==> src/rtl/shift_add_multiplier.sv <==
// Sequential N x N unsigned shift-and-add multiplier with start/ready/done handshake.
// Retires one multiplier bit per RUN cycle, so every operation takes N cycles.
module shift_add_multiplier #(
  parameter int unsigned N = 4
) (
  input  logic           clk,
  input  logic           rst,
  input  logic           start,
  input  logic [N-1:0]   a,
  input  logic [N-1:0]   b,
  output logic           ready,
  output logic           done,
  output logic [2*N-1:0] p
);

  localparam int unsigned CW = $clog2(N);
  localparam logic [CW-1:0] LastCount = CW'(N - 1);

  localparam logic [1:0] StIdle = 2'd0;
  localparam logic [1:0] StRun  = 2'd1;
  localparam logic [1:0] StDone = 2'd2;

  logic [1:0]     state_q;
  logic [N-1:0]   a_q;
  logic [N-1:0]   b_q;
  logic [2*N-1:0] acc_q;
  logic [CW-1:0]  count_q;

  logic [N-1:0]   pp;
  logic [2*N-1:0] pp_ext;
  logic [2*N-1:0] acc_d;

  // Partial product is the multiplicand gated by the current multiplier bit.
  always_comb begin
    pp     = a_q & {N{b_q[count_q]}};
    pp_ext = {{N{1'b0}}, pp} << count_q;
    acc_d  = acc_q + pp_ext;
  end

  always_comb begin
    ready = (state_q == StIdle);
    done  = (state_q == StDone);
  end

  always_ff @(posedge clk) begin
    if (rst) begin
      state_q <= StIdle;
      a_q     <= '0;
      b_q     <= '0;
      acc_q   <= '0;
      count_q <= '0;
      p       <= '0;
    end else begin
      case (state_q)
        StIdle: begin
          if (start) begin
            a_q     <= a;
            b_q     <= b;
            acc_q   <= '0;
            count_q <= '0;
            state_q <= StRun;
          end
        end
        StRun: begin
          acc_q <= acc_d;
          if (count_q == LastCount) begin
            p       <= acc_d;
            state_q <= StDone;
          end else begin
            count_q <= count_q + CW'(1);
          end
        end
        StDone: begin
          state_q <= StIdle;
        end
        default: begin
          state_q <= StIdle;
        end
      endcase
    end
  end

endmodule

==> config.mk <==
export PLATFORM = asap7
export DESIGN_NAME = shift_add_multiplier
export DESIGN_NICKNAME = d
export VERILOG_FILES = /design/src/rtl/shift_add_multiplier.sv
export SDC_FILE = /design/constraint.sdc
export NUM_CORES = 1
export LEC_CHECK = 0
export BUFFER_PORTS_ARGS = -buffer_cell BUFx3_ASAP7_75t_R
export CORE_MARGIN = 1.2
export CORE_UTILIZATION = 60
export CORNER = TC
export CTS_BUF_LIST = BUFx4_ASAP7_75t_R BUFx8_ASAP7_75t_R
export DETAILED_ROUTE_END_ITERATION = 8
export GPL_ROUTABILITY_DRIVEN = 0
export PLACE_DENSITY = 0.82
export SLEW_MARGIN = 20
export SYNTH_ARGS = -nofsm -noshare
export SYNTH_HDL_FRONTEND = slang
export SYNTH_SLANG_ARGS = --single-unit
==> constraint.sdc <==
# times in ps, capacitances in fF
create_clock -name clk -period 980 [get_ports clk]
set_clock_uncertainty 15 [all_clocks]
set_input_delay 49 -clock clk [delete_from_list [all_inputs] [get_ports clk]]
set_output_delay 49 -clock clk [all_outputs]
set_load 0.5 [all_outputs]
* Word level (Yosys, flattened, before mapping)
Index checks and enable logic that the tools add are counted.
** Operators by class
- $add $sub $neg :: 2
- Bitwise logic cells :: 1
- Reduce and logical (&&, ||, !) cells :: 7
- Equal/unequal tests :: 6
- Shifts and indexed selects :: 1
- Order comparisons :: 1
- Muxes and demuxes :: 10
** Operator list (count)
- $pmux 8 s2 :: 1
- $add 8x8->8 :: 1
- $mux 2 :: 4
- $mux 8 :: 1
- $pmux 2 s2 :: 2
- $reduce_and 2->1 :: 4
- $shl 4x2->8 :: 1
- $ne 2x2->1 const B :: 3
- $and 4x4->4 :: 1
- $eq 2x2->1 const B :: 2
- $lt 2x3->1 const B :: 1
- $reduce_and 3->1 :: 1
- $add 2x1->2 const B :: 1
- $bmux 1 s2 :: 1
- $eq 2x1->1 const B :: 1
- $logic_not 2->1 :: 1
- $reduce_bool 2->1 :: 1
- $mux 1 :: 1
** Word-level totals
- Logic and storage cells :: 34
- Input port bits :: 11
- Output and inout port bits :: 10
- Register bits :: 28

* Logic depth before layout (Yosys ltp)
Gate-level depths: netlist of run 1.
- Depth in word-level cells :: 6
- Mapped depth :: 9
- Depth with buffers taken out :: 8

* Worst setup path before layout of run 1
OpenSTA, ideal clock, no wires.
- Kind :: flip-flop to flip-flop
- Start point :: register count_q[1]
- End point :: register p[7]
- Clock period less this slack :: 352.5 ps
- Data required time :: 958.5 ps
- Cell stages (with the launch flop) :: 10
- Data arrival time :: 331.1 ps
- Path slack :: 627.5 ps
- Cell sequence :: DFFHQNx1 > BUFx6f > OR3x1 > AND2x4 > OA21x2 > OR3x1 > AOI21x1 > AOI211x1 > OA211x2 > AO221x2
** Between the ends
- Cells in the longest elaborated chain, start to end :: 5
** Ends and longest elaborated chain
- from (decl) :: line 27 : logic [CW-1:0] count_q;
- from (signal assigned) :: line 70 : count_q <= count_q + CW'(1);
- $bmux 1 s2 :: line 35 : pp = a_q & {N{b_q[count_q]}};
- $mux 1 (not written as such) :: line 35
- $and 4x4->4 :: line 35
- $shl 4x2->8 :: line 36 : pp_ext = {{N{1'b0}}, pp} << count_q;
- $add 8x8->8 :: line 37 : acc_d = acc_q + pp_ext;
- to (signal assigned) :: line 52 : p <= '0;
- to (signal assigned) :: line 67 : p <= acc_d;
- to (decl) :: line 13 : output logic [2*N-1:0] p
Several ways; a longest one is shown, not always the timed one. The select of a mux whose other input is x is not followed.
A chain may end at the register's enable or synchronous reset.

* Worst setup path after layout of run 1
Ends and elaborated chain as after synthesis.

==> run metrics, run 1 <==
status finished clean; dominant cell type by area after synthesis DFFHQNx1; cell breakdown of the critical path INVx3, OR4x1, OA211x2, OR3x1, AOI21x1, AOI211x1, OA211x2, AO221x2; worst r2r src count_q[1]$_SDFFE_PP0P_; gr ovfl total 0; routed length per placed instance ~1.6 um; startpoint types register; Worst path most repeated cell OA211x2; area of the multi-input gates roughly 17 um^2; die width 9.19 um; area of the die 84.4 um^2; final period utilization about two fifths; Buffers on Ports 20; worst setup path start count_q[1]$_SDFFE_PP0P_; Total Power 0.0000683 W; Die Y between 9 and 10 um; clock buffer depth 2; max incr delay on CP between 100 and 150 ps; syn nets 230; DR DRC count 0; sequential share of the synthesized area roughly 30%; 1st-iter DRT viols 55; FF+latch area 8.16 um^2; Placement Rows 24; Primary FF master, synth DFFHQNx1; crit path DAT 450 ps; top cells by count, synth DFFHQNx1, INVx1, OA211x2; Mapped Area approximately 28 um^2; CTS tree built; DR WL M3 around 220 um; IO Count 21; M4 Routed Length 40 um; dpl cells 277; Worst-Margin Slew 135 ps; Worst Hold Launch a[3]; Detailed Place HPWL 353 um; top post-synthesis cells by area DFFHQNx1, OA211x2, NAND2x1; RSZ-0062 raised after global routing no; endpoint class of the critical path register; maxcap violations 0; vias in the first global route between 1500 and 2000; Slowest cell on crit path DFFHQNx1; share of layout cells above drive strength 1 roughly 45%; Post CTS Setup Buffer Count 0; global-route wire length before repair 771 um; FILL cells around 240; largest net degree at the start of global routing 24; crit path kind reg -> reg; Total Routed Length between 400 and 500 um; Antenna diodes 0; drt pass-1 iters 3; distinct cell type count of the synthesized netlist 40; initial core utilization a little under two thirds; Synth top area share just under 30%; Crit Path Max Fanout 15; CTS root buf BUFx4; vias per std cell slightly below 7; gr usage total 6.74%; Final Setup Violations 0; Max-slew headroom ~58%; synthesized instance count roughly 220; minimum clock period slightly above 400 ps; count leader, synth DFFHQNx1; CTS buffer count 3; M2 wire length 187 um; critical path required time 1020 ps; clock latency on the worst-skew pair between 50 and 60 ps; Net count, final between 200 and 250; Layout area overhead 8.81%; worst hold path type in -> reg; Pwr Density about 2300 nW/um^2; via count around 1900; Worst VDD drop about 0.61 mV; setup TNS 0 ps; core area between 40 and 50 um^2; Finished Layout Cells 282; WHS slightly above 4 ps; max-slew violations 0; LEAKAGE ~29 nW; synthesis-stage register bit count 28; H-tree depth 1; syn avg cell area about 0.13 um^2; clock slew at reported path FFs slightly above 30 ps; final hold vios 0; clock sinks 28; synth warn 1; max frequency 2440 MHz; Synth async-reset ratio 0%; antenna viol nets, final 0
## cells in the final DEF, fill, tap and decap left out, drive strengths merged, types with 3 or more instances in the layout
cell type  Yosys  routed
AND2          13      13
AND3          10      10
AND4           3       3
AO21           4       4
AO221          3       3
AOI21          3       3
AOI211         3       3
BUF           10      25
DFFHQN        28      28
INV           23      23
NAND2         17      17
NOR2          11      11
OA21          10      10
OA211         19      19
OAI21          5       5
OAI22          3       3
OR2           16      16
OR3           14      14
OR4            5       5
XNOR2          7       7
## per-stage QoR
step / setup slack, ps / util [%] / instance area [um^2]
final: 570 / 69.3 / 30.1
after global routing: 560 / 69.3 / 30.1
after CTS: 571 / 69.3 / 30.1
after detailed placement: 575 / 68.0 / 29.5
after global placement: 582 / 68.0 / 29.5
after floorplan: 627 / - / 27.6
## where the power goes
group / switching [W] / leakage [nW] / internal (W)
sequential: 0.00000207 / 6.20 / 0.0000351
clock: 0.0000105 / 0.597 / 0.00000902
combinational: 0.00000568 / 22.6 / 0.00000588
total: 0.0000182 / 29.4 / 0.0000500
## layout make-up
class	instances	area share (%)
multi-input combinational	158	57.0
sequential	28	27.1
timing repair buffer	21	6.06
tap	48	4.65
inverter	23	3.54
clock buffer	4	1.60
## timing repair
| action | 4_1_cts | 5_1_grt |
|---|---|---|
| gates resized for setup | 0 | 0 |
| endpoints found under the setup margin | 0 | 0 |
| hold endpoints to repair | 4 | 0 |
| hold buffers | 1 | 0 |
## logic make-up (layout without fill, tap and decap cells)
logic type / count (synthesis) / count (layout) / synth area share, %
DFF: 28 / 28 / 29.5
buffers and inverters: 33 / 48 / 8.44
adders and majority gates: 2 / 2 / 1.00
and+or+nand+nor: 92 / 92 / 30.7
AOI/OAI and AO/OA: 56 / 56 / 25.7
xor gates and xnor gates: 8 / 8 / 4.64
## layer usage
layer / share of wire (%) / vias up / track usage (%)
M3: 48 / 96 / 13.5
M7: 0 / - / 0
M1: - / 797 / -
M6: 0 / 0 / 0
M5: 1.6 / 0 / 1.43
M2: 41 / 996 / 15.3
M4: 8.9 / 10 / 2.19
## worst paths after layout
path | to | slack [ps] | depth (start not counted)
setup / recovery | p[7]$_SDFFE_PP0P_ | 570 | 8
setup reg to reg | p[7]$_SDFFE_PP0P_ | 570 | 8
hold / removal | a_q[3]$_SDFFE_PP0P_ | 4 | 2
hold reg to reg | acc_q[0]$_SDFFE_PP0P_ | 43 | 1
## state kept, by name, indices dropped and copies added (netlist names)
register  cells
b_q           4
state_q       2
a_q           4
acc_q         8
count_q       2
p             8
## critical path: cells and delay by family (launching register included)
kind	cells	cell delay, ps
flip-flops	1	107
AO/OA/AOI/OAI	5	173
AND/OR/NAND/NOR	2	77
buffers and inverters	1	34
Note: power is estimated with default switching activity, not from simulation.
==> run 2, diff against run 1 <==
Settings changed: ABC_AREA set to 1, CORE_UTILIZATION 60 to 55, PLACE_DENSITY 0.82 to 0.79.
Clock period 980 ps to 360 ps, I/O delays scaled along.
==> run 2 against run 1 <==
  * The run now ends with negative setup slack unresolved
  * Setup slack worse by 590 ps
  * Critical endpoint is now acc_q[3]$_SDFFE_PP0P_
  * Final cell count up 43%
  * Critical path type unchanged
  * Synthesized area up 9.9%
  * Largest power group unchanged
==> run metrics, run 2 <==
Primary FF master, synth DFFHQNx1; clock slew at reported path FFs between 30 and 40 ps; Placed Area between 30 and 40 um^2; LEAKAGE 44.1 nW; reg-to-reg critical path endpoint acc_q[3]$_SDFFE_PP0P_; drt pass-1 iters 3; endpoint class of the critical path register; clock sinks 28; distinct cell type count of the synthesized netlist 25; hold endpoint state_q[0]$_SDFFE_PP0P_; Placement Rows 26; minimum clock period roughly 380 ps; area of the multi-input gates a little under 20 um^2; Crit Path Max Fanout 4; final hold vios 0; area of the die 96.6 um^2; syn nets ~270; Psw roughly 0.00007 W; DR DRC count 0; CTS tree built; vias in the first global route approximately 2300; crit path DAT ~420 ps; R2R Setup Slk -25 ps; setup TNS -164 ps; failing checks negative setup slack; Synth async-reset ratio 0%; Hold Path Depth 4; 1st-iter DRT viols between 60 and 70; Detailed Place HPWL around 450 um; CTS buffer count 3; FILL cells roughly 230; top cells by count, synth AOI21x1, INVx1, DFFHQNx1, OAI21x1, NOR2x1; setup ws final -24.6 ps; CTS root buf BUFx4; worst hold path type in -> reg; max frequency 2600 MHz; Final Setup Violations 11; Mapped Area a little over 30 um^2; critical path required time approximately 400 ps; H-tree depth 1; max-slew violations 0; cell breakdown of the critical path BUFx6f, INVx6, NOR2x2, OAI21x1, AOI21x1, BUFx6f, NAND2x2, NOR2x1, MAJx2, AOI21x1, XOR2x1, NOR2x1, AO21x1, AND2x4; Antenna diodes 0; Total Routed Length between 600 and 700 um; gr ovfl total 0; largest net degree at the start of global routing 16; FF+latch area roughly 8.2 um^2; number of cells on the worst reg-to-reg path 14; logic gate share of total power about a third; cell area after layout ~41 um^2; share of power burned in registers 46.5%; synthesis-stage register bit count 28; global-route wire length before repair 1020 um; Regs by FF count acc_q (8), p (8); Slowest cell on crit path DFFHQNx1; sequential share of the synthesized area ~27%; Worst-Margin Slew 123 ps; Layout area overhead 33.7%; most frequent cells in the layout BUFx3, AOI21x1, INVx1; top post-synthesis cells by area DFFHQNx1, AOI21x1, OAI21x1; share of layout cells above drive strength 1 ~44%; largest family of logic cells by synthesized area compound AO/OA/AOI/OAI gates; Buffers on Ports 20; Synth top area share approximately 27%; routed length per placed instance about 1.5 um; gr usage total about 8%; clock buffer depth 2; Clock Power Share about 20%; final period utilization 107%; Total Power between 0.0002 and 0.00025 W; crit path kind reg -> reg; syn avg cell area approximately 0.12 um^2; worst r2r src count_q[0]$_SDFFE_PP0P_; maxcap violations 0; initial core utilization 58.9%; most common cell after layout, fill and taps aside BUFx3; synth warn 1; Sw Ratio between 30% and 40%; clock latency on the worst-skew pair between 50 and 60 ps; antenna viol nets, final 0; via count between 2000 and 3000; RSZ-0062 raised after global routing yes; dominant cell type by area after synthesis DFFHQNx1; Compound-Gate Fraction of Synth Area between 30% and 40%; Layout Utilization a little under 80%; startpoint types register; IO Count 21; Worst VDD drop between 1.5 and 2 mV; Max-slew headroom between 60% and 70%; max incr delay on CP 61 ps; core area just over 50 um^2; adder-cell share of the synthesized area less than 1%; XOR/XNOR share of the synthesized area 3.22%; simple-gate area share of the yosys netlist between 20 and 25%; count leader, synth AOI21x1; vias per std cell between 6 and 7; Pwr Density roughly 5300 nW/um^2; Die Y ~9.8 um; Internal 0.000146 W; status finished with violations; Net count, final 365; synthesized instance count between 200 and 300; die width 9.83 um; Worst Hold Launch rst
run 2: critical path: cells and delay by family, from the launching register on:
kind	cells	cell delay [ps]
compound gates	4	103
xor+xnor	1	36
fa+ha+maj	1	36
buf+inv	3	59
flops	1	61
simple gates	5	69
run 2: through the flow:
stage,instances,hold WS (ps),worst slack [ps]
final,404,8.92,-24.6
after CTS,398,0.477,-19.4
after floorplan,254,13.8,-4.73
after detailed placement,362,29.0,-29.4
after global placement,362,29.0,-25.3
after global routing,404,9.66,-35.3
run 2: power groups by stage:
stage                     registers (W)  logic [W]  clock network (W)
after floorplan                0.000104  0.0000436                  0
after global placement         0.000104  0.0000603                  0
after detailed placement       0.000104  0.0000607                  0
after CTS                     0.0000996  0.0000696          0.0000423
after global routing          0.0000998  0.0000747          0.0000458
final                         0.0000996  0.0000716          0.0000432
run 2: what timing repair did:
action	CTS	global route
cloned	0	0
endpoints found under the setup margin	13	13
hold endpoints to repair	20	1
setup buffers	6	7
gates resized for setup	8	2
pin swaps	25	23
hold buffers	27	1
run 2: cell families (layout without fill, tap and decap cells):
group	Yosys count	count (layout)
buffers and inverters	48	146
flip-flops	28	28
AND/OR/NAND/NOR	73	73
AO/OA/AOI/OAI	98	98
adder cells (fa/ha/maj)	1	1
XOR/XNOR	6	6
run 2: per-layer routing:
metal  GRT usage (%)  routed length, um  up-vias
M1                 -                  -     1023
M6                 0                  0        0
M5              2.15                 16        0
M7                 0                  0        -
M3              16.5                320      113
M4              1.61                 50       18
M2              17.8                233     1352
run 2: cell type report:
cell class / instances / area share (%)
clock buffer: 3 / 0.754
inverter: 39 / 4.56
multi-input combinational: 178 / 48.9
sequential: 28 / 20.1
tap: 52 / 3.74
timing repair buffer: 104 / 22.0
run 2: worst max-delay path by stage:
stage / from / to / slack (ps) / depth (start not counted)
after global routing: count_q[0]$_SDFFE_PP0P_ / acc_q[3]$_SDFFE_PP0P_ / -35 / 14
after floorplan: count_q[0]$_SDFFE_PP0P_ / acc_q[6]$_SDFFE_PP0P_ / -5 / 14
final: count_q[0]$_SDFFE_PP0P_ / acc_q[3]$_SDFFE_PP0P_ / -25 / 14
after global placement: count_q[0]$_SDFFE_PP0P_ / acc_q[3]$_SDFFE_PP0P_ / -25 / 14
after detailed placement: count_q[0]$_SDFFE_PP0P_ / p[6]$_SDFFE_PP0P_ / -29 / 14
after CTS: count_q[0]$_SDFFE_PP0P_ / acc_q[3]$_SDFFE_PP0P_ / -19 / 14
==> run 3, diff against run 2 <==
Settings changed: CORE_UTILIZATION 55 to 60, PLACE_DENSITY 0.79 to 0.81.
Clock period 360 ps to 366 ps, I/O delays scaled along.
==> run 3 against run 2 <==
  * The run still ends with negative setup slack unresolved
  * Combinational power decreased by 12%
  * Register-to-register slack better by 11 ps
  * Wire length is 6.0% lower
  * Clock power rose by 4.6%
  * Final area is 3.7% lower
  * First-iteration DRC count fell by 92%
  * Setup slack gained 11 ps
  * Non-clock buffer count shrank 15
  * Highest routed layer unchanged
==> run metrics, run 3 (same netlist as run 2, synthesis figures left out) <==
antenna viol nets, final 0; most common cell after layout, fill and taps aside BUFx3; endpoint class of the critical path register; maxcap violations 0; gr usage total 8.49%; CTS root buf BUFx4; status finished with violations; global-route wire length before repair ~1000 um; most frequent cells in the layout BUFx3, AOI21x1, INVx1; clock buffer depth 2; vias per std cell just over 6; 1st-iter DRT viols 5; max-slew violations 0; Antenna diodes 0; failing checks negative setup slack; routed length per placed instance ~1.5 um; IO Count 21; Worst-Margin Slew between 100 and 150 ps; Layout Utilization a little over 80%; worst hold path type in -> reg; Buffers on Ports 20; initial core utilization between 60% and 70%; share of layout cells above drive strength 1 41.4%; area of the die between 90 and 100 um^2; clock latency on the worst-skew pair roughly 56 ps; Place WS -30.1 ps; Regs by FF count acc_q (8), p (8); DR DRC count 0; startpoint types register; Total Routed Length roughly 600 um; Crit Path Max Fanout 5; LEAKAGE 41.1 nW; max frequency between 2000 and 3000 MHz; Pwr Density around 5300 nW/um^2; final hold vios 0; critical path required time a little under 400 ps; final period utilization 104%; core area approximately 47 um^2; Max-slew headroom about three fifths; largest net degree at the start of global routing 17; Net count, final between 300 and 400; clock sinks 28; H-tree depth 1; Layout area overhead 28.8%; setup ws final -13.5 ps; crit path DAT about 410 ps; drt pass-1 iters 3; die width about 9.5 um; CTS tree built; minimum clock period 379 ps; Final Setup Violations 10; Placement Rows 25; RSZ-0062 raised after global routing yes; Worst VDD drop between 1.5 and 2 mV; gr ovfl total 0; Die Y 9.51 um; vias in the first global route 2261; via count 2420; Detailed Place HPWL ~430 um; clock slew at reported path FFs 31 ps; crit path kind reg -> reg; CTS buffer count 3
-- run 3: per-layer routing --
| metal | GRT usage [%] | wire, um |
|---|---|---|
| M2 | 20.5 | 236 |
| M7 | 0 | 0 |
| M3 | 17.3 | 286 |
| M5 | 1.66 | 12 |
| M6 | 0 | 0 |
| M4 | 1.37 | 48 |
-- run 3: final cells by class --
class                      count  area, um^2
sequential                    28        8.18
clock buffer                   3       0.306
timing repair buffer          89        7.38
multi-input combinational    178        19.9
clock inverter                 1      0.0729
tap                           50        1.46
fill                         223        8.28
inverter                      39        1.84
-- run 3: worst max-delay path, stage by stage, from the launching register on --
cell	delay (ps)
DFFHQNx2	84
INVx6	17
NAND2x2	11
NAND2x2	23
INVx2	17
OAI21x1	26
NAND2x1	20
AOI21x1	17
OAI21x1	15
NAND2x2	23
NOR2x2	19
NAND2x1	16
AND3x2	33
OAI21x1	13
AOI21x1	14
-- run 3: final timing paths --
check	startpoint	end	slack [ps]	cells past startpoint
setup / recovery	count_q[0]$_SDFFE_PP0P_	acc_q[4]$_SDFFE_PP0P_	-13	14
hold / removal	rst	state_q[0]$_SDFFE_PP0P_	9	4
setup reg to reg	count_q[0]$_SDFFE_PP0P_	acc_q[4]$_SDFFE_PP0P_	-13	14
hold reg to reg	p[4]$_SDFFE_PP0P_	p[4]$_SDFFE_PP0P_	50	2
-- run 3: repair_timing --
action / in CTS / in global routing
setup buffers: 3 / 0
pin swaps: 18 / 20
cloned: 0 / 0
hold endpoints to repair: 20 / 0
setup endpoints to repair: 13 / 13
resized for setup: 8 / 1
hold buffers: 28 / 0
-- run 3: stage by stage --
stage          hold slack, ps  TNS (ps)  area, um^2  total power (W)  instances
2_1_floorplan            14.1   -0.0716        30.4         0.000145        254
3_3_place_gp             29.2      -217        36.1         0.000158        353
3_5_place_dp             29.4      -260        36.1         0.000158        353
4_1_cts                  8.79     -77.1        39.1         0.000207        388
5_1_grt                  12.8      -257        39.1         0.000212        388
6_report                 8.97      -108        39.1         0.000207        388
-- run 3: power by group --
part	total [W]	internal (W)	leakage, nW	switching [W]
sequential	0.0000991	0.0000946	6.26	0.00000456
clock	0.0000452	0.0000162	0.435	0.0000290
combinational	0.0000630	0.0000289	34.4	0.0000341
